==> config.mk <==
export PLATFORM = asap7
export DESIGN_NAME = spike_aer_encoder_flat
export DESIGN_NICKNAME = d
export VERILOG_FILES = /design/src/rtl/spike_aer_encoder_if.sv /design/src/rtl/spike_aer_encoder.sv /design/src/flat_wrapper.sv
export SDC_FILE = /design/constraint.sdc
export NUM_CORES = 1
export LEC_CHECK = 0
export BUFFER_PORTS_ARGS = -buffer_cell BUFx2_ASAP7_75t_R
export CORE_MARGIN = 1.5
export CORE_UTILIZATION = 55
export CORNER = WC
export CTS_CLUSTER_SIZE = 40
export DETAILED_ROUTE_END_ITERATION = 10
export GPL_ROUTABILITY_DRIVEN = 0
export PLACE_DENSITY = 0.78
export SLEW_MARGIN = 15
export SYNTH_ARGS = -nofsm -noshare
export SYNTH_HDL_FRONTEND = slang
export SYNTH_SLANG_ARGS = --single-unit
==> constraint.sdc <==
# times in ps, capacitances in fF
create_clock -name clk -period 1166 [get_ports clk]
set_clock_uncertainty 10 [all_clocks]
set_input_delay 116.6 -clock clk [delete_from_list [all_inputs] [get_ports clk]]
set_output_delay 116.6 -clock clk [all_outputs]
set_load 10 [all_outputs]
==> src/rtl/spike_aer_encoder_if.sv <==
// spike_aer_encoder_if: AER output handshake carrying {timestamp, neuron address}.
interface spike_aer_encoder_if #(
  parameter int ADDR_W = 3,
  parameter int TS_W   = 8
);
  logic              valid;
  logic              ready;
  logic [ADDR_W-1:0] addr;
  logic [TS_W-1:0]   ts;
  modport master(output valid, addr, ts, input ready);
  modport slave(input valid, addr, ts, output ready);
endinterface

==> src/rtl/spike_aer_encoder.sv <==
// spike_aer_encoder: samples spike lines, round-robin arbitrates into an AER event FIFO, counts drops.
module spike_aer_encoder #(
  parameter int N_NEURONS  = 8,
  parameter int ADDR_W     = 3,
  parameter int TS_W       = 8,
  parameter int FIFO_DEPTH = 4,
  parameter int DROP_W     = 8
) (
  input  logic                          clk,
  input  logic                          rst,
  input  logic [N_NEURONS-1:0]          spike,
  spike_aer_encoder_if.master           aer,
  output logic [$clog2(FIFO_DEPTH):0]   fifo_level,
  output logic [DROP_W-1:0]             drop_count
);
  localparam int PW = $clog2(FIFO_DEPTH);
  logic [N_NEURONS-1:0] pending, gnt_vec, drop_vec;
  logic [ADDR_W-1:0]    rr, gnt;
  logic                 gnt_ok, pop, push;
  logic [TS_W-1:0]      ts;
  logic [ADDR_W-1:0]    addr_mem [FIFO_DEPTH];
  logic [TS_W-1:0]      ts_mem [FIFO_DEPTH];
  logic [PW-1:0]        rd_ptr, wr_ptr;
  logic [DROP_W:0]      drop_sum;
  assign aer.valid = fifo_level != '0;
  assign aer.addr  = addr_mem[rd_ptr];
  assign aer.ts    = ts_mem[rd_ptr];
  assign pop       = aer.valid & aer.ready;
  assign push      = gnt_ok & ((fifo_level != (PW+1)'(FIFO_DEPTH)) | pop);
  assign gnt_vec   = N_NEURONS'(push) << gnt;
  assign drop_vec  = spike & pending & ~gnt_vec;
  assign drop_sum  = {1'b0, drop_count} + (DROP_W+1)'($countones(drop_vec));
  // Scan from the farthest offset down so the nearest pending index after rr wins.
  always_comb begin
    gnt    = '0;
    gnt_ok = 1'b0;
    for (int k = N_NEURONS; k >= 1; k--) begin
      if (pending[rr + ADDR_W'(k)]) begin
        gnt    = rr + ADDR_W'(k);
        gnt_ok = 1'b1;
      end
    end
  end
  always_ff @(posedge clk) begin
    if (rst) begin
      pending    <= '0;
      ts         <= '0;
      rr         <= ADDR_W'(N_NEURONS - 1);
      rd_ptr     <= '0;
      wr_ptr     <= '0;
      fifo_level <= '0;
      drop_count <= '0;
      for (int i = 0; i < FIFO_DEPTH; i++) begin
        addr_mem[i] <= '0;
        ts_mem[i]   <= '0;
      end
    end else begin
      ts         <= ts + TS_W'(1);
      pending    <= (pending & ~gnt_vec) | spike;
      drop_count <= drop_sum[DROP_W] ? '1 : drop_sum[DROP_W-1:0];
      fifo_level <= fifo_level + (PW+1)'(push) - (PW+1)'(pop);
      if (push) begin
        addr_mem[wr_ptr] <= gnt;
        ts_mem[wr_ptr]   <= ts;
        wr_ptr           <= wr_ptr + PW'(1);
        rr               <= gnt;
      end
      if (pop) rd_ptr <= rd_ptr + PW'(1);
    end
  end
endmodule

==> src/flat_wrapper.sv <==
// flat-port wrapper written by rule: the top's interface ports become plain ports
module spike_aer_encoder_flat 
#(
  parameter int N_NEURONS  = 8,
  parameter int ADDR_W     = 3,
  parameter int TS_W       = 8,
  parameter int FIFO_DEPTH = 4,
  parameter int DROP_W     = 8
)
  (clk, rst, spike, fifo_level, drop_count, aer_valid, aer_addr, aer_ts, aer_ready);
  spike_aer_encoder_if #(.ADDR_W(ADDR_W), .TS_W(TS_W)) aer_i ();
  input  logic clk;
  input  logic rst;
  input  logic [N_NEURONS-1:0] spike;
  output logic [$clog2(FIFO_DEPTH):0] fifo_level;
  output logic [DROP_W-1:0] drop_count;
  output wire logic [$bits(aer_i.valid)-1:0] aer_valid;
  output wire logic [$bits(aer_i.addr)-1:0] aer_addr;
  output wire logic [$bits(aer_i.ts)-1:0] aer_ts;
  input wire logic [$bits(aer_i.ready)-1:0] aer_ready;
  assign aer_valid = aer_i.valid;
  assign aer_addr = aer_i.addr;
  assign aer_ts = aer_i.ts;
  assign aer_i.ready = aer_ready;
  spike_aer_encoder #(.N_NEURONS(N_NEURONS), .ADDR_W(ADDR_W), .TS_W(TS_W), .FIFO_DEPTH(FIFO_DEPTH), .DROP_W(DROP_W)) u_core (.clk(clk), .rst(rst), .spike(spike), .aer(aer_i), .fifo_level(fifo_level), .drop_count(drop_count));
endmodule
==> asap7_excerpts/config.mk <==
# From asap7/config.mk (excerpt)
# A value set with ?= is a default, which the design's own settings replace.
export DONT_USE_CELLS          = *x1p*_ASAP7* *xp*_ASAP7*
export DONT_USE_CELLS          += SDF* ICG*
export IO_PLACER_H             ?= M4
export IO_PLACER_V             ?= M5
export PLACE_DENSITY ?= 0.60
export MIN_ROUTING_LAYER       ?= M2
export MIN_CLK_ROUTING_LAYER   ?= M4
export MAX_ROUTING_LAYER       ?= M7
==> asap7_excerpts/tech.lef <==
# From asap7/lef/asap7_tech_1x_201209.lef (excerpt)
LAYER M1
  TYPE ROUTING ;
  DIRECTION VERTICAL ;
  PITCH 0.036 ;
  WIDTH 0.018 ;
END M1
LAYER M2
  TYPE ROUTING ;
  DIRECTION HORIZONTAL ;
  WIDTH 0.018 ;
  PITCH 0.045 0.036 ;
END M2
LAYER M3
  TYPE ROUTING ;
  DIRECTION VERTICAL ;
  PITCH 0.036 ;
  WIDTH 0.018 ;
END M3
LAYER M4
  TYPE ROUTING ;
  DIRECTION HORIZONTAL ;
  PITCH 0.048 ;
  WIDTH 0.024 ;
END M4
LAYER M5
  TYPE ROUTING ;
  DIRECTION VERTICAL ;
  PITCH 0.048 ;
  WIDTH 0.024 ;
END M5
LAYER M6
  TYPE ROUTING ;
  DIRECTION HORIZONTAL ;
  PITCH 0.064 ;
  WIDTH 0.032 ;
END M6
LAYER M7
  TYPE ROUTING ;
  DIRECTION VERTICAL ;
  PITCH 0.064 ;
  WIDTH 0.032 ;
  TYPE ROUTING ;
  DIRECTION VERTICAL ;
END M7
# From asap7/lef/asap7sc7p5t_28_R_1x_220121a.lef (excerpt)
SITE asap7sc7p5t
  CLASS CORE ;
  SIZE 0.054 BY 0.270 ;
END asap7sc7p5t
==> asap7_excerpts/setRC.tcl <==
# From asap7/setRC.tcl (excerpt)
# kohm/um and fF/um, for estimates until the routed wires are extracted.
set_layer_rc -layer M2 -resistance 4.62311E-02 -capacitance 1.84542E-01
set_layer_rc -layer M3 -resistance 3.63251E-02 -capacitance 1.53955E-01
set_layer_rc -layer M4 -resistance 2.03083E-02 -capacitance 1.89434E-01
set_layer_rc -layer M5 -resistance 1.93005E-02 -capacitance 1.71593E-01
set_layer_rc -layer M6 -resistance 1.18619E-02 -capacitance 1.76146E-01
set_layer_rc -layer M7 -resistance 1.25311E-02 -capacitance 1.47030E-01
set_wire_rc -signal -resistance 3.23151E-02 -capacitance 1.73323E-01
set_wire_rc -clock -resistance 5.13971E-02 -capacitance 1.44549E-01
==> asap7_excerpts/cells.lib <==
/* Excerpt of the cell library that the flow read, with its values unchanged. Cells: for some kinds
   of gate, the type with the most total area after synthesis of run 1. Some cells of the worst
   setup path after synthesis of run 1 are included. Delay tables are given for some arcs of that
   path. Where several tables fit an arc's edges, the slowest sets its delay; tables that set no
   delay on this path are left out. Further tables are examples, with their first few index points
   only. Units and nominal conditions, the same in each file, are given once. Everything else is
   left out. */
/* asap7/lib/NLDM/asap7sc7p5t_AO_RVT_SS_nldm_211120.lib.gz */
library (asap7sc7p5t_AO_RVT_SS_nldm_211120) {
  delay_model : table_lookup;
  capacitive_load_unit (1,ff);
  leakage_power_unit : "1pW";
  time_unit : "1ps";
  voltage_unit : "1V";
  nom_temperature : 100;
  nom_voltage : 0.63;
  operating_conditions (PVT_0P63V_100C) {
    process : 1;
    temperature : 100;
    voltage : 0.63;
  }
  cell (AO21x1_ASAP7_75t_R) {
    area : 0.08748;
    leakage_power () {
      value : 1595.57;
    }
    pin (Y) {
      direction : output;
      function : "(A1 * A2) + (B)";
      max_capacitance : 46.08;
    }
    pin (A1) {
      direction : input;
      capacitance : 0.514506;
    }
    pin (A2) {
      direction : input;
      capacitance : 0.528252;
    }
    pin (B) {
      direction : input;
      capacitance : 0.529141;
    }
  }
}
/* asap7/lib/NLDM/asap7sc7p5t_INVBUF_RVT_SS_nldm_220122.lib.gz */
library (asap7sc7p5t_INVBUF_RVT_SS_nldm_211120) {
  lu_table_template (delay_template_7x7_x1) {
    variable_1 : input_net_transition;
    variable_2 : total_output_net_capacitance;
  }
  cell (INVx1_ASAP7_75t_R) {
    area : 0.04374;
    pin (Y) {
      direction : output;
      function : "!A";
      max_capacitance : 46.08;
      timing () {
        related_pin : "A";
        timing_sense : negative_unate;
        timing_type : combinational;
        cell_fall (delay_template_7x7_x1) {
          index_1 ("5, 10, 20, 40, 80, 160, 320");
          index_2 ("0.72, 1.44, 2.88, 5.76, 11.52, 23.04, 46.08");
          values ( \
            "8.10077, 11.6397, 18.61, 32.5206, 60.4052, 116.053, 227.272", \
            "10.0385, 13.475, 20.5114, 34.4091, 62.2385, 117.783, 229.035", \
            "13.3213, 17.2632, 24.2587, 38.2193, 66.037, 121.527, 232.688", \
            "17.9629, 23.5335, 31.9242, 45.8725, 73.6283, 129.002, 240.03", \
            "24.2246, 32.2549, 44.0278, 61.344, 89.3587, 144.255, 254.776", \
            "32.7812, 43.8698, 60.0924, 84.6722, 119.795, 176.055, 286.655", \
            "43.8774, 59.4999, 82.2933, 116.631, 166.354, 236.966, 349.355" \
          );
        }
      }
    }
    pin (A) {
      direction : input;
      capacitance : 0.578766;
    }
  }
}
/* asap7/lib/NLDM/asap7sc7p5t_OA_RVT_SS_nldm_211120.lib.gz */
library (asap7sc7p5t_OA_RVT_SS_nldm_211120) {
  power_lut_template (power_template_7x7_x1) {
    variable_1 : input_transition_time;
    variable_2 : total_output_net_capacitance;
  }
  cell (OAI21x1_ASAP7_75t_R) {
    area : 0.11664;
    leakage_power () {
      value : 1909.21;
    }
    pin (Y) {
      direction : output;
      function : "(!A1 * !A2) + (!B)";
      max_capacitance : 46.08;
      internal_power () {
        related_pin : "B";
        when : "(!A1 * A2)";
        rise_power (power_template_7x7_x1) {
          index_1 ("5, 10, 20");
          index_2 ("0.72, 1.44, 2.88");
          values ( \
            "0.260313, 0.26357, 0.266428", \
            "0.255686, 0.258936, 0.263544", \
            "0.249446, 0.253824, 0.256895" \
          );
        }
      }
    }
    pin (A1) {
      direction : input;
      capacitance : 1.02824;
    }
    pin (A2) {
      direction : input;
      capacitance : 0.874367;
    }
    pin (B) {
      direction : input;
      capacitance : 1.16756;
    }
  }
}
/* asap7/lib/NLDM/asap7sc7p5t_SEQ_RVT_SS_nldm_220123.lib */
library (asap7sc7p5t_SEQ_RVT_SS_nldm_220123) {
  power_lut_template (passive_power_template_7x1) {
    variable_1 : input_transition_time;
  }
  cell (DFFHQNx1_ASAP7_75t_R) {
    area : 0.2916;
    leakage_power () {
      value : 3148.24;
    }
    pin (QN) {
      direction : output;
      function : "IQN";
      max_capacitance : 46.08;
    }
    pin (CLK) {
      direction : input;
      capacitance : 0.446638;
      internal_power () {
        when : "(!D * !QN)";
        fall_power (passive_power_template_7x1) {
          index_1 ("5, 10, 20");
          values ( \
            "0.451302, 0.449199, 0.445102" \
          );
        }
      }
    }
    pin (D) {
      direction : input;
      capacitance : 0.524726;
    }
    ff (IQN,IQNN) {
      clocked_on : "CLK";
      next_state : "!D";
    }
  }
}
/* asap7/lib/NLDM/asap7sc7p5t_SIMPLE_RVT_SS_nldm_211120.lib.gz */
library (asap7sc7p5t_SIMPLE_RVT_SS_nldm_211120) {
  lu_table_template (delay_template_7x7_x1) {
    variable_1 : input_net_transition;
    variable_2 : total_output_net_capacitance;
  }
  cell (FAx1_ASAP7_75t_R) {
    area : 0.20412;
    pin (CON) {
      direction : output;
      function : "(!A * !B) + (!A * !CI) + (!B * !CI)";
      max_capacitance : 46.08;
      timing () {
        related_pin : "CI";
        timing_sense : negative_unate;
        timing_type : combinational;
        when : "(!A * B)";
        cell_rise (delay_template_7x7_x1) {
          index_1 ("5, 10, 20, 40, 80, 160, 320");
          index_2 ("0.72, 1.44, 2.88, 5.76, 11.52, 23.04, 46.08");
          values ( \
            "27.9516, 37.3704, 55.892, 92.704, 166.124, 312.832, 606.115", \
            "29.31, 38.8267, 57.3897, 94.336, 167.778, 314.371, 607.774", \
            "32.0129, 41.5366, 60.1928, 97.097, 170.549, 317.345, 610.632", \
            "38.159, 47.5405, 66.3862, 103.154, 176.615, 323.43, 616.578", \
            "48.9991, 60.1423, 78.7871, 115.905, 189.378, 335.944, 628.896", \
            "62.8874, 77.562, 102.234, 142.413, 215.432, 362.049, 653.64", \
            "81.2644, 100.136, 133.055, 185.991, 268.186, 413.807, 706.208" \
          );
        }
      }
    }
    pin (SN) {
      direction : output;
      function : "(A * B * !CI) + (A * !B * CI) + (!A * B * CI) + (!A * !B * !CI)";
      max_capacitance : 46.08;
    }
    pin (A) {
      direction : input;
      capacitance : 1.68142;
    }
    pin (B) {
      direction : input;
      capacitance : 1.83977;
    }
    pin (CI) {
      direction : input;
      capacitance : 1.3961;
    }
  }
  cell (NAND2x1_ASAP7_75t_R) {
    area : 0.08748;
    leakage_power () {
      value : 1019.9;
    }
    pin (Y) {
      direction : output;
      function : "(!A) + (!B)";
      max_capacitance : 46.08;
    }
    pin (A) {
      direction : input;
      capacitance : 0.924899;
    }
    pin (B) {
      direction : input;
      capacitance : 0.924444;
    }
  }
  cell (OR3x1_ASAP7_75t_R) {
    area : 0.08748;
    leakage_power () {
      value : 1201.74;
    }
    pin (Y) {
      direction : output;
      function : "(A) + (B) + (C)";
      max_capacitance : 46.08;
    }
    pin (A) {
      direction : input;
      capacitance : 0.549179;
    }
    pin (B) {
      direction : input;
      capacitance : 0.510903;
    }
    pin (C) {
      direction : input;
      capacitance : 0.511424;
    }
  }
  cell (XNOR2x2_ASAP7_75t_R) {
    area : 0.16038;
    pin (Y) {
      direction : output;
      function : "(A * B) + (!A * !B)";
      max_capacitance : 92.16;
      timing () {
        related_pin : "B";
        timing_sense : negative_unate;
        timing_type : combinational;
        when : "!A";
        cell_rise (delay_template_7x7_x1) {
          index_1 ("5, 10, 20, 40, 80, 160, 320");
          index_2 ("1.44, 2.88, 5.76, 11.52, 23.04, 46.08, 92.16");
          values ( \
            "42.586, 47.8199, 57.4526, 76.1083, 113.078, 186.883, 334.347", \
            "43.8185, 49.056, 58.6787, 77.3377, 114.311, 188.113, 335.565", \
            "46.7809, 52.0103, 61.6559, 80.3066, 117.281, 191.08, 338.547", \
            "52.4053, 57.6436, 67.4198, 85.9809, 122.959, 196.761, 344.239", \
            "60.2124, 65.4359, 75.0696, 93.732, 130.708, 204.499, 351.982", \
            "70.7101, 75.972, 85.6014, 104.289, 141.233, 215.052, 362.546", \
            "83.8617, 89.1498, 98.8614, 117.585, 154.546, 228.452, 375.944" \
          );
        }
      }
    }
    pin (A) {
      direction : input;
      capacitance : 0.902191;
    }
    pin (B) {
      direction : input;
      capacitance : 0.858791;
    }
  }
}
Use of the excerpt's cells after synthesis of run 1

Instances and area:

| cell type                     | number | area of all instances (um2) |
|---|---|---|
| DFFHQNx1                      | 80     | 23.328 |
| OAI21x1                       | 44     | 5.132 |
| OR3x1                         | 55     | 4.811 |
| NAND2x1                       | 36     | 3.149 |
| AO21x1                        | 34     | 2.974 |
| XNOR2x2                       | 18     | 2.887 |
| INVx1                         | 61     | 2.668 |
| FAx1                          | 6      | 1.225 |
| types not in the excerpt (25) | 239    | 25.150 |
| all cells                     | 573    | 71.325 |

Slew, load and delay along the worst setup path after synthesis of run 1

No wires, ideal clock.

Kind: flip-flop to flip-flop
Launch clock arrival: 0.0 ps

Arc by arc:

| cell type     | arc     | edge in and out | input transition (ps) | output load (fF) | cell delay (ps) |
|---|---|---|---|---|---|
| DFFHQNx1      | CLK->QN | rise->rise      | 0.0                   | 3.95             | 95.1 |
| INVx1         | A->Y    | rise->fall      | 73.0                  | 1.32             | 29.4 |
| BUFx4f        | A->Y    | fall->fall      | 30.9                  | 4.46             | 37.8 |
| OA211x2       | C->Y    | fall->fall      | 18.8                  | 2.44             | 64.2 |
| OR3x1         | C->Y    | fall->fall      | 29.6                  | 0.80             | 48.6 |
| OA211x2       | B->Y    | fall->fall      | 19.7                  | 1.02             | 55.7 |
| OR3x1         | C->Y    | fall->fall      | 22.4                  | 0.48             | 44.9 |
| AO221x1       | B1->Y   | fall->fall      | 16.5                  | 2.18             | 54.1 |
| OA21x2        | A2->Y   | fall->fall      | 33.4                  | 4.00             | 53.0 |
| NAND2x1       | B->Y    | fall->rise      | 30.5                  | 1.09             | 23.3 |
| OA21x2        | A2->Y   | rise->rise      | 33.2                  | 1.03             | 37.0 |
| AND2x2        | B->Y    | rise->rise      | 17.7                  | 1.37             | 31.8 |
| (+2 left out) | -       | -               | -                     | -                | - |
| INVx1         | A->Y    | rise->fall      | 143.7                 | 1.84             | 45.8 |
| FAx1          | B->CON  | fall->rise      | 50.6                  | 1.68             | 57.3 |
| FAx1          | CON->SN | rise->fall      | 97.9                  | 0.58             | 32.5 |
| INVx1         | A->Y    | fall->rise      | 61.4                  | 1.12             | 28.2 |
| AOI22x1       | A2->Y   | rise->fall      | 33.6                  | 1.40             | 23.4 |
| FAx1          | CI->CON | fall->rise      | 57.2                  | 3.35             | 77.7 |
| OA21x2        | A2->Y   | rise->rise      | 129.8                 | 0.53             | 55.2 |
| AO21x1        | B->Y    | rise->rise      | 17.5                  | 0.90             | 25.4 |
| AOI22x1       | B1->Y   | rise->fall      | 20.2                  | 2.37             | 24.1 |
| OR2x2         | B->Y    | fall->fall      | 67.1                  | 2.68             | 56.3 |
| XNOR2x2       | B->Y    | fall->rise      | 25.3                  | 0.54             | 45.0 |
| OA21x2        | A2->Y   | rise->rise      | 17.9                  | 0.52             | 30.1 |

Data arrival time: 1245.9 ps
Required time: 1127.7 ps
Setup slack: -118.2 ps

==> results of run 1 <==
## power by group through the flow
stage	Clock, mW	Combinational (mW)	Sequential [mW]
2_1_floorplan	0	0.226	0.0892
3_3_place_gp	0	0.270	0.0917
3_5_place_dp	0	0.274	0.0919
4_1_cts	0.0499	0.277	0.0891
5_1_grt	0.0520	0.293	0.0898
6_report	0.0494	0.280	0.0891
## registers in the layout, indices dropped and copies added, names as in the netlist, named ones only
name / count
u_core.addr_mem: 12
u_core.drop_count: 8
u_core.ts_mem: 32
u_core.fifo_level: 3
u_core.wr_ptr: 2
u_core.pending: 8
u_core.rr: 3
u_core.rd_ptr: 2
u_core.ts: 8
## layout make-up
cell class	count	area share [%]
multi-input cells	388	52.8
flip-flops and latches	80	29.5
repair buffers	77	7.62
inverters	61	3.39
well taps	82	3.02
clock buffers	12	2.23
clock inverters	4	1.35
## metrics by stage
step	power, mW	setup WS (ps)	hold slack [ps]	instance area (sq um)	setup TNS (ps)
2_1_floorplan	0.315	-96.7	65.2	71.5	-640
3_5_place_dp	0.366	-21.7	67.5	75.8	-94.4
6_report	0.418	-22.6	45.6	79.1	-93.5
5_1_grt	0.435	-69.5	39.9	79.1	-476
3_3_place_gp	0.362	-1.91	66.8	75.8	-1.91
4_1_cts	0.416	-21.8	41.4	79.0	-103
## kinds of logic (layout without fill, tap and decap cells)
kind of cell	after synthesis	after routing	synth area share, %
AO/OA/AOI/OAI	174	174	27.6
XOR/XNOR	27	27	6.11
adder cells (fa/ha/maj)	7	7	1.90
buffers and inverters	105	154	8.81
flip-flops	80	80	32.7
AND/OR/NAND/NOR	180	180	22.9
## path summary, 6_finish.rpt
check	start	to	slack, ps	cells after the start
setup / recovery	u_core.rr[1]$_SDFFE_PP1P_	u_core.drop_count[5]$_SDFF_PP0_	-23	24
hold / removal	spike[6]	u_core.pending[6]$_SDFF_PP0_	46	3
setup reg to reg	u_core.rr[1]$_SDFFE_PP1P_	u_core.drop_count[5]$_SDFF_PP0_	-23	24
hold reg to reg	u_core.addr_mem[3][2]$_DFFE_PP_	u_core.addr_mem[3][2]$_DFFE_PP_	67	1
## critical path, delay by kind of cell, from the launching register on
family / cells / cell delay, ps
adder cells (fa/ha/maj): 4 / 236
AO/OA/AOI/OAI: 8 / 342
buffers and inverters: 5 / 180
XOR/XNOR: 2 / 113
flip-flops: 1 / 103
AND/OR/NAND/NOR: 5 / 199
## timing repair
item                       in CTS  in global routing
setup endpoints to repair       7                  8
pin swaps                       0                  0
setup buffers                   4                  1
gates resized for setup         0                  0
cloned                          0                  0
## layout by cell type (no fill, tap or decap), drive strengths merged, types with 19 or more instances in the layout
| cell | netlist | routed |
|---|---|---|
| AND2 | 23 | 23 |
| AND3 | 21 | 21 |
| AO21 | 34 | 34 |
| BUF | 44 | 89 |
| DFFHQN | 80 | 80 |
| INV | 61 | 62 |
| NAND2 | 36 | 36 |
| NOR2 | 19 | 19 |
| OA21 | 32 | 32 |
| OA211 | 34 | 34 |
| OAI21 | 44 | 44 |
| OR3 | 55 | 55 |
| XNOR2 | 20 | 20 |
## cell usage after synthesis (all sizes together)
cell / instances
INV: 61
MAJ: 1
BUF: 44
OA21: 32
DFFHQN: 80
OAI21: 44
AND3: 21
AND4: 2
FA: 6
AO21: 34
AND2: 23
XNOR2: 20
NAND2: 36
AOI211: 3
OR3: 55
OA211: 34
NOR3: 5
AO211: 1
XOR2: 7
OR2: 9
NOR2: 19
OAI22: 7
AOI21: 9
OR4: 9
NAND3: 1
AO222: 1
AOI22: 4
AO221: 5
## metal layers
metal  GRT usage [%]  up-vias  share of wire, %
M7                 0        -                 0
M3              15.1      269                48
M6                 0        0                 0
M1                 -     2031                 -
M5              1.72        0               1.4
M2              18.9     2744                40
M4              2.38       26                11
==> out/metrics.yaml, run 1 <==
critical_path:
  cp-end-kind: "flop"
  crit_top_cell: "FAx1"
  arrival_ps: 1272
  path_cells: "BUFx6f -> NAND2x1 -> OA211x2 -> OR3x1 -> OA211x2 -> OR3x1 -> AO221x1 -> OA21x2 -> BUFx3 -> AOI21x1 -> AND2x2 -> XNOR2x2 -> FAx1 -> INVx1 -> FAx1 -> INVx1 -> AOI22x1 -> FAx1 -> BUFx3 -> MAJx2 -> AOI22x1 -> OR2x2 -> XNOR2x2 -> OA21x2"
  crit_path_max_incr_delay_ps: 103
  crit_path_top_delay_cell: "DFFHQNx2"
  critPathMaxFanout: 17
  startpoint_type: "flop"
  cp_data_required_time_ps: 1249
  criticalPathCategory: "flop to flop"
timing:
  rsz0062_at_grt: "true"
  layout_min_cycle_time_ps: 1189
  setup_violations: 7
  tightest_slew_ps: 220
  finalHoldViolCount: 0
  layout_setup_ws_ps: -22.6
  slew_headroom_pct: 31.3
  final-max-slew-violation-count: 0
  max_freq_mhz: 841
  fin_crit_sh_pct: 102
logic_synthesis:
  yosysUniqueCellTypes: 33
  yosysTopAreaCellShare_pct: 32.7
  yosys_register_bits: 80
  yosys.area.top_type: "DFFHQNx1"
  seq_area_frac_synth_pct: 32.7
  synth_nets: 590
  netlist_area_sq_um: 71.3
  synth.avg_cell_area_sq_um: 0.124
  postSynthCellCount: 573
  ys_warn_count: 1
  synth_area_leaders: "DFFHQNx1, OAI21x1, OR3x1, OA211x2, OA21x2"
global_routing:
  grt_usage_pct: 7.80
  grt_pass1_vias: 4618
  grt_pass1_wl_mm: 2.16
  grt_max_degree: 35
  grt-ovfl-total: 0
power_and_ir_drop:
  p_seq_share_pct: 21.3
  p_sw_share_pct: 42.3
  p_int_uw: 240
  irDropWorstVdd_mv: 1.83
  clkPwrFrac_pct: 11.8
  p_comb_share_pct: 66.9
  p_leak_nw: 999
  pwr_density_cell_nw_per_um2: 5290
  power_switching_uw: 177
final_layout:
  seq_area_sq_um: 23.4
  utilization_pct: 63.0
  fin_nets: 634
  syn2layout_area_growth_pct: 10.8
  multiInputGateArea_sq_um: 41.8
  drive_gt1_share_pct: 35.7
  fin_cells: 704
  nFillCells: 643
  num_antenna_cells: 0
floorplanning:
  dieHeight_um: 14.4
  start_util_pct: 56.8
  coreArea_sq_um: 126
  die_x_um: 14.4
  die_area_sq_um: 207
  rows: 41
  ios: 34
detailed_routing:
  vias: 5070
  vias_per_cell: 7.20
  drc: 0
  wl_per_cell_um: 1.86
  wl_m2_um: 525
  drtIter0Drc: 122
  wl_m3_um: 622
  m4_length_um: 143
  antenna_left: 0
  dr.pass1.iters: 4
  wirelength_mm: 1.31
clock_network:
  holdBufCountCts: 0
  cts-root-buf: "BUFx4"
  cts.sinks: 80
  clockBufferDepth: 2
  cts_buffers: 9
  clkTransAtPathRegs_ps: 40
  ctsHtreeMaxLevel: 3
  cts_tree: "built"
  clk_latency_ps: 94
run:
  maxCapViolations: 0
placement:
  hpwlAfterDp_um: 978
  io_buffers: 33
  placed_cells: 683
status:
  violations: "negative setup slack"
  status: "finished, violations left"
hold_path:
  hold_class: "primary input to flop"
Note: power is estimated with default switching activity, not from simulation.
==> inputs of run 2 (changes only) <==
- REMOVE_ABC_BUFFERS: not set -> 1
==> run 2 against run 1 <==
Against the previous run:
- hold slack improved by 4.5 ps
- sequential power increased by 0.6%
- sequential cell count unchanged
- highest routed layer unchanged
- largest cell class unchanged
- register-to-register slack got worse by 12 ps
- routed wire length increased by 2.8%
- sequential share of layout area decreased by 0.32 points
- critical endpoint unchanged
- via count increased by 3.4%
- first-iteration DRC count increased by 2.5%
- power increased by 3.5%
- die area unchanged
- the run still ends with negative setup slack unresolved
==> out/metrics.yaml, run 2 (same netlist as run 1, synthesis figures left out) <==
detailed_routing:
  antenna_left: 0  # unchanged
  wirelength_mm: 1.35  # was 1.31 mm
  dr.pass1.iters: 4  # unchanged
  drtIter0Drc: 125  # was 122
  vias: 5241  # was 5070
  vias_per_cell: 7.29  # was 7.20
  wl_per_cell_um: 1.87  # was 1.86 um
  drc: 0  # unchanged
timing:
  rsz0062_at_grt: "true"  # unchanged
  tightest_slew_ps: 230  # was 220 ps
  max_freq_mhz: 833  # was 841 MHz
  tns_ps: -224  # was -93.5 ps
  layout_setup_ws_ps: -34.9  # was -22.6 ps
  setup_violations: 8  # was 7
  layout_min_cycle_time_ps: 1201  # was 1189 ps
  fin_crit_sh_pct: 103  # was 102%
  slew_headroom_pct: 28.1  # was 31.3%
  finalHoldViolCount: 0  # unchanged
  final-max-slew-violation-count: 0  # unchanged
critical_path:
  startpoint_type: "flop"  # unchanged
  crit_path_top_delay_cell: "DFFHQNx2"  # unchanged
  criticalPathCategory: "flop to flop"  # unchanged
  cp-end-kind: "flop"  # unchanged
  cp_data_required_time_ps: 1228  # was 1249 ps
  arrival_ps: 1262  # was 1272 ps
  crit_path_max_incr_delay_ps: 126  # was 103 ps
  crit_top_cell: "OA21x2"  # was FAx1
  path_cells: "BUFx12f -> BUFx3 -> XOR2x2 -> AOI211x1 -> OA211x2 -> OA21x2 -> OA211x2 -> OA21x2 -> NAND2x1 -> OA21x2 -> AND2x4 -> XNOR2x2 -> FAx1 -> INVx1 -> FAx1 -> INVx1 -> AOI22x1 -> FAx1 -> OA21x2 -> AO21x1 -> AOI22x1 -> OR2x2 -> XNOR2x2 -> OA21x2"  # was BUFx6f -> NAND2x1 -> OA211x2 -> OR3x1 -> OA211x2 -> OR3x1 -> AO221x1 -> OA21x2 -> BUFx3 -> AOI21x1 -> AND2x2 -> XNOR2x2 -> FAx1 -> INVx1 -> FAx1 -> INVx1 -> AOI22x1 -> FAx1 -> BUFx3 -> MAJx2 -> AOI22x1 -> OR2x2 -> XNOR2x2 -> OA21x2
  critPathMaxFanout: 7  # was 17
run:
  maxCapViolations: 0  # unchanged
floorplanning:
  die_x_um: 14.4  # unchanged
  start_util_pct: 56.8  # unchanged
  rows: 41  # unchanged
  die_area_sq_um: 207  # unchanged
  ios: 34  # unchanged
  coreArea_sq_um: 126  # unchanged
  dieHeight_um: 14.4  # unchanged
clock_network:
  ctsHtreeMaxLevel: 3  # unchanged
  clkTransAtPathRegs_ps: 37  # was 40 ps
  cts_tree: "built"  # unchanged
  clockBufferDepth: 2  # unchanged
  cts_buffers: 9  # unchanged
  cts-root-buf: "BUFx4"  # unchanged
  clk_latency_ps: 92  # was 94 ps
  holdBufCountCts: 0  # unchanged
  cts.sinks: 80  # unchanged
hold_path:
  hold_class: "primary input to flop"  # unchanged
status:
  violations: "negative setup slack"  # unchanged
  status: "finished, violations left"  # unchanged
power_and_ir_drop:
  p_leak_nw: 1030  # was 999 nW
  p_sw_share_pct: 41.6  # was 42.3%
  irDropWorstVdd_mv: 2.35  # was 1.83 mV
  p_seq_share_pct: 20.7  # was 21.3%
  p_comb_share_pct: 68.7  # was 66.9%
  p_int_uw: 251  # was 240 uW
  clkPwrFrac_pct: 10.6  # was 11.8%
  power_switching_uw: 180  # was 177 uW
  pwr_density_cell_nw_per_um2: 5410  # was 5290 nW/um^2
final_layout:
  final_area_sq_um: 79.9  # was 79.1 sq um
  reg_top3: "u_core.ts_mem (32), u_core.addr_mem (12)"  # unchanged
  final_common_cell: "DFFHQNx1"  # unchanged
  largest_reg_flops: 32  # unchanged
  final_cell_mix: "DFFHQNx1, BUFx2, INVx1"  # unchanged
  largest-register: "u_core.ts_mem"  # unchanged
  fin_nets: 650  # was 634
  num_antenna_cells: 0  # unchanged
  syn2layout_area_growth_pct: 12.1  # was 10.8%
  drive_gt1_share_pct: 37.7  # was 35.7%
placement:
  io_buffers: 33  # unchanged
  hpwlAfterDp_um: 989  # was 978 um
  place_area_sq_um: 76.3  # was 75.8 sq um
global_routing:
  grt_usage_pct: 8.02  # was 7.80%
  grt_pass1_wl_mm: 2.25  # was 2.16 mm
  grt_max_degree: 37  # was 35
  grt-ovfl-total: 0  # unchanged
  grt_pass1_vias: 4837  # was 4618
## run 2: final cells by class
cell class	instances	area [sq um]
clock buffer	13	1.75
tap	82	2.39
multi-input combinational	388	41.9
sequential	80	23.4
clock inverter	2	0.219
fill	644	45.6
inverter	61	2.68
timing repair buffer	93	7.58
## run 2: layer usage
metal  wire, um  vias up  global-route usage (%)
M4          129       33                    2.04
M1            -     2062                       -
M5           25        0                    1.72
M7            0        -                       0
M3          688      292                    16.7
M6            0        0                       0
M2          502     2854                    18.4
## run 2: worst paths after layout
path	slack (ps)	endpoint	cells after the start	start
setup reg to reg	-35	u_core.drop_count[5]$_SDFF_PP0_	24	u_core.rr[1]$_SDFFE_PP1P_
hold / removal	50	u_core.pending[6]$_SDFF_PP0_	3	spike[6]
hold reg to reg	68	u_core.ts_mem[3][3]$_DFFE_PP_	1	u_core.ts_mem[3][3]$_DFFE_PP_
setup / recovery	-35	u_core.drop_count[5]$_SDFF_PP0_	24	u_core.rr[1]$_SDFFE_PP1P_
## run 2: power groups by stage
| stage | Clock (mW) | Sequential [mW] | Combinational, mW |
|---|---|---|---|
| floorplan | 0 | 0.0952 | 0.213 |
| global placement | 0 | 0.0916 | 0.277 |
| detailed placement | 0 | 0.0917 | 0.281 |
| CTS | 0.0458 | 0.0896 | 0.292 |
| global route | 0.0479 | 0.0902 | 0.310 |
| finish | 0.0458 | 0.0896 | 0.297 |
## run 2: critical path: cells and delay by family, from the launching register on
kind,cells,cell delay (ps)
flops,1,126
fa+ha+maj,3,215
buf+inv,4,139
compound gates,11,423
simple gates,3,106
xor+xnor,3,160
## run 2: what timing repair did
| action | CTS | global route |
|---|---|---|
| pin swaps | 25 | 7 |
| setup buffers | 7 | 4 |
| endpoints found under the setup margin | 8 | 8 |
| resized for setup | 10 | 2 |
| gates cloned | 3 | 0 |
## run 2: through the flow
| stage | hold WS, ps | power, mW | cells | worst slack (ps) | util [%] |
|---|---|---|---|---|---|
| after global routing | 45.6 | 0.448 | 719 | -67.7 | 63.7 |
| after detailed placement | 67.8 | 0.373 | 690 | -37.2 | 60.8 |
| after CTS | 48.2 | 0.427 | 715 | -29.2 | 63.4 |
| final | 50.1 | 0.433 | 719 | -34.9 | 63.7 |
| after global placement | 67.2 | 0.369 | 690 | -23.3 | 60.8 |
| after floorplan | 65.5 | 0.308 | 529 | -313 | - |
==> inputs of run 3 (changes only) <==
- clock period: 1166 -> 1055 ps (I/O delays scaled with it)
==> run 3 against run 2 <==
Against the previous run:
- the run still ends with negative setup slack unresolved
- routed wire length is 0.52% higher
- sequential share of layout area is 0.34 points lower
- largest cell class unchanged
- via count hardly changed
==> out/metrics.yaml, run 3 (same netlist as run 1, synthesis figures left out) <==
clock_network:
  clkTransAtPathRegs_ps: 40  # was 37 ps
  cts_buffers: 9  # unchanged
  cts_tree: "built"  # unchanged
  ctsHtreeMaxLevel: 3  # unchanged
  cts-root-buf: "BUFx4"  # unchanged
  clk_latency_ps: 94  # was 92 ps
  cts.sinks: 80  # unchanged
  clockBufferDepth: 2  # unchanged
floorplanning:
  start_util_pct: 56.8  # unchanged
  die_area_sq_um: 207  # unchanged
  coreArea_sq_um: 126  # unchanged
  die_x_um: 14.4  # unchanged
  ios: 34  # unchanged
  dieHeight_um: 14.4  # unchanged
  rows: 41  # unchanged
global_routing:
  grt_max_degree: 37  # unchanged
  grt_pass1_vias: 4787  # was 4837
  grt-ovfl-total: 0  # unchanged
  grt_usage_pct: 7.89  # was 8.02%
  grt_pass1_wl_mm: 2.21  # was 2.25 mm
final_layout:
  num_antenna_cells: 0  # unchanged
  final_cell_mix: "BUFx2, DFFHQNx1, INVx1"  # was DFFHQNx1, BUFx2, INVx1
  fin_nets: 661  # was 650
  largest-register: "u_core.ts_mem"  # unchanged
  final_common_cell: "BUFx2"  # was DFFHQNx1
  syn2layout_area_growth_pct: 13.4  # was 12.1%
  largest_reg_flops: 32  # unchanged
  reg_top3: "u_core.ts_mem (32), u_core.addr_mem (12)"  # unchanged
  drive_gt1_share_pct: 38.7  # was 37.7%
timing:
  whs_ps: 36.5  # was 50.1 ps
  setup_violations: 8  # unchanged
  final-max-slew-violation-count: 0  # unchanged
  tightest_slew_ps: 228  # was 230 ps
  layout_min_cycle_time_ps: 1220  # was 1201 ps
  rsz0062_at_grt: "true"  # unchanged
  slew_headroom_pct: 28.6  # was 28.1%
  finalHoldViolCount: 0  # unchanged
  fin_crit_sh_pct: 116  # was 103%
  layout_setup_ws_ps: -165  # was -34.9 ps
  max_freq_mhz: 820  # was 833 MHz
critical_path:
  crit_top_cell: "OA21x2"  # unchanged
  criticalPathCategory: "flop to flop"  # unchanged
  critPathMaxFanout: 7  # unchanged
  arrival_ps: 1302  # was 1262 ps
  critPathTopFamily: "compound AO/OA/AOI/OAI gates"  # unchanged
  path_cells: "BUFx12f -> NAND2x1 -> OA211x2 -> OR3x1 -> OA211x2 -> OR3x1 -> AO221x1 -> OA21x2 -> NAND2x1 -> OA21x2 -> AND2x4 -> XNOR2x2 -> FAx1 -> INVx1 -> FAx1 -> INVx1 -> AOI22x1 -> FAx1 -> OA21x2 -> AO21x1 -> AOI22x1 -> OR2x2 -> XNOR2x2 -> OA21x2"  # was BUFx12f -> BUFx3 -> XOR2x2 -> AOI211x1 -> OA211x2 -> OA21x2 -> OA211x2 -> OA21x2 -> NAND2x1 -> OA21x2 -> AND2x4 -> XNOR2x2 -> FAx1 -> INVx1 -> FAx1 -> INVx1 -> AOI22x1 -> FAx1 -> OA21x2 -> AO21x1 -> AOI22x1 -> OR2x2 -> XNOR2x2 -> OA21x2
  cp-end-kind: "flop"  # unchanged
  cp_data_required_time_ps: 1136  # was 1228 ps
  path_buf_inv: 3  # was 4
  crit_path_max_incr_delay_ps: 115  # was 126 ps
  startpoint_type: "flop"  # unchanged
  crit_path_top_delay_cell: "DFFHQNx2"  # unchanged
hold_path:
  hold_class: "primary input to flop"  # unchanged
detailed_routing:
  vias: 5240  # was 5241
  drtIter0Drc: 173  # was 125
  wirelength_mm: 1.35  # about the same
  drc: 0  # unchanged
  dr.pass1.iters: 4  # unchanged
  wl_per_cell_um: 1.85  # was 1.87 um
  vias_per_cell: 7.17  # was 7.29
  antenna_left: 0  # unchanged
run:
  maxCapViolations: 0  # unchanged
power_and_ir_drop:
  finalPower_uw: 476  # was 433 uW
  pwr_density_cell_nw_per_um2: 5890  # was 5410 nW/um^2
  p_leak_nw: 1030  # about the same
  irDropWorstVdd_mv: 2.42  # was 2.35 mV
status:
  status: "finished, violations left"  # unchanged
  violations: "negative setup slack"  # unchanged
placement:
  hpwlAfterDp_mm: 1.02  # was 989 um
  io_buffers: 33  # unchanged
## run 3: worst reg2reg max path, stage delays in order, from the launching register on
cell and delay (ps):
DFFHQNx2 115, BUFx12f 41, NAND2x1 16, OA211x2 62
OR3x1 52, OA211x2 60, OR3x1 47, AO221x1 56
OA21x2 50, NAND2x1 23, OA21x2 39, AND2x4 31
XNOR2x2 56, FAx1 88, INVx1 36, FAx1 74
INVx1 27, AOI22x1 29, FAx1 50, OA21x2 53
AO21x1 36, AOI22x1 29, OR2x2 46, XNOR2x2 56
OA21x2 36
## run 3: where the power goes
part / internal, mW / switching, mW
combinational: 0.163 / 0.165
clock: 0.0240 / 0.0257
sequential: 0.0892 / 0.00867
total: 0.276 / 0.199
## run 3: final timing paths
path	startpoint	end	slack [ps]	cells past startpoint
setup / recovery	u_core.rr[1]$_SDFFE_PP1P_	u_core.drop_count[5]$_SDFF_PP0_	-165	24
hold / removal	spike[6]	u_core.pending[6]$_SDFF_PP0_	37	3
setup reg to reg	u_core.rr[1]$_SDFFE_PP1P_	u_core.drop_count[5]$_SDFF_PP0_	-165	24
hold reg to reg	u_core.ts_mem[3][2]$_DFFE_PP_	u_core.ts_mem[3][2]$_DFFE_PP_	67	1
## run 3: what timing repair did
item | in CTS | in global routing
hold buffers | 0 | 0
resized for setup | 6 | 7
setup buffers | 0 | 2
gates cloned | 0 | 2
endpoints found under the setup margin | 8 | 8
pin swaps | 3 | 9
## run 3: per-stage QoR
step                      setup slack, ps  TNS (ps)  area (sq um)  cells  util, %
after global placement               -129      -955          77.8    711     62.0
final                                -165     -1196          80.9    731     64.4
after CTS                            -165     -1198          80.3    727     64.0
after detailed placement             -166     -1228          77.8    711     62.0
after global routing                 -214     -1593          80.9    731     64.4
after floorplan                      -424     -3230          67.7    529        -
## run 3: layout make-up
class | instances | area, sq um
fillers | 650 | 44.7
multi-input cells | 388 | 41.9
flip-flops and latches | 80 | 23.4
repair buffers | 104 | 8.37
inverters | 61 | 2.68
well taps | 82 | 2.39
clock buffers | 12 | 1.59
clock inverters | 4 | 0.598
## run 3: per-layer routing
layer / global-route usage, % / up-vias / wire length (um)
M1: - / 2084 / -
M2: 18.2 / 2848 / 521
M3: 16.3 / 279 / 687
M4: 2.02 / 29 / 119
M5: 1.78 / 0 / 23
M6: 0 / 0 / 0
M7: 0 / - / 0
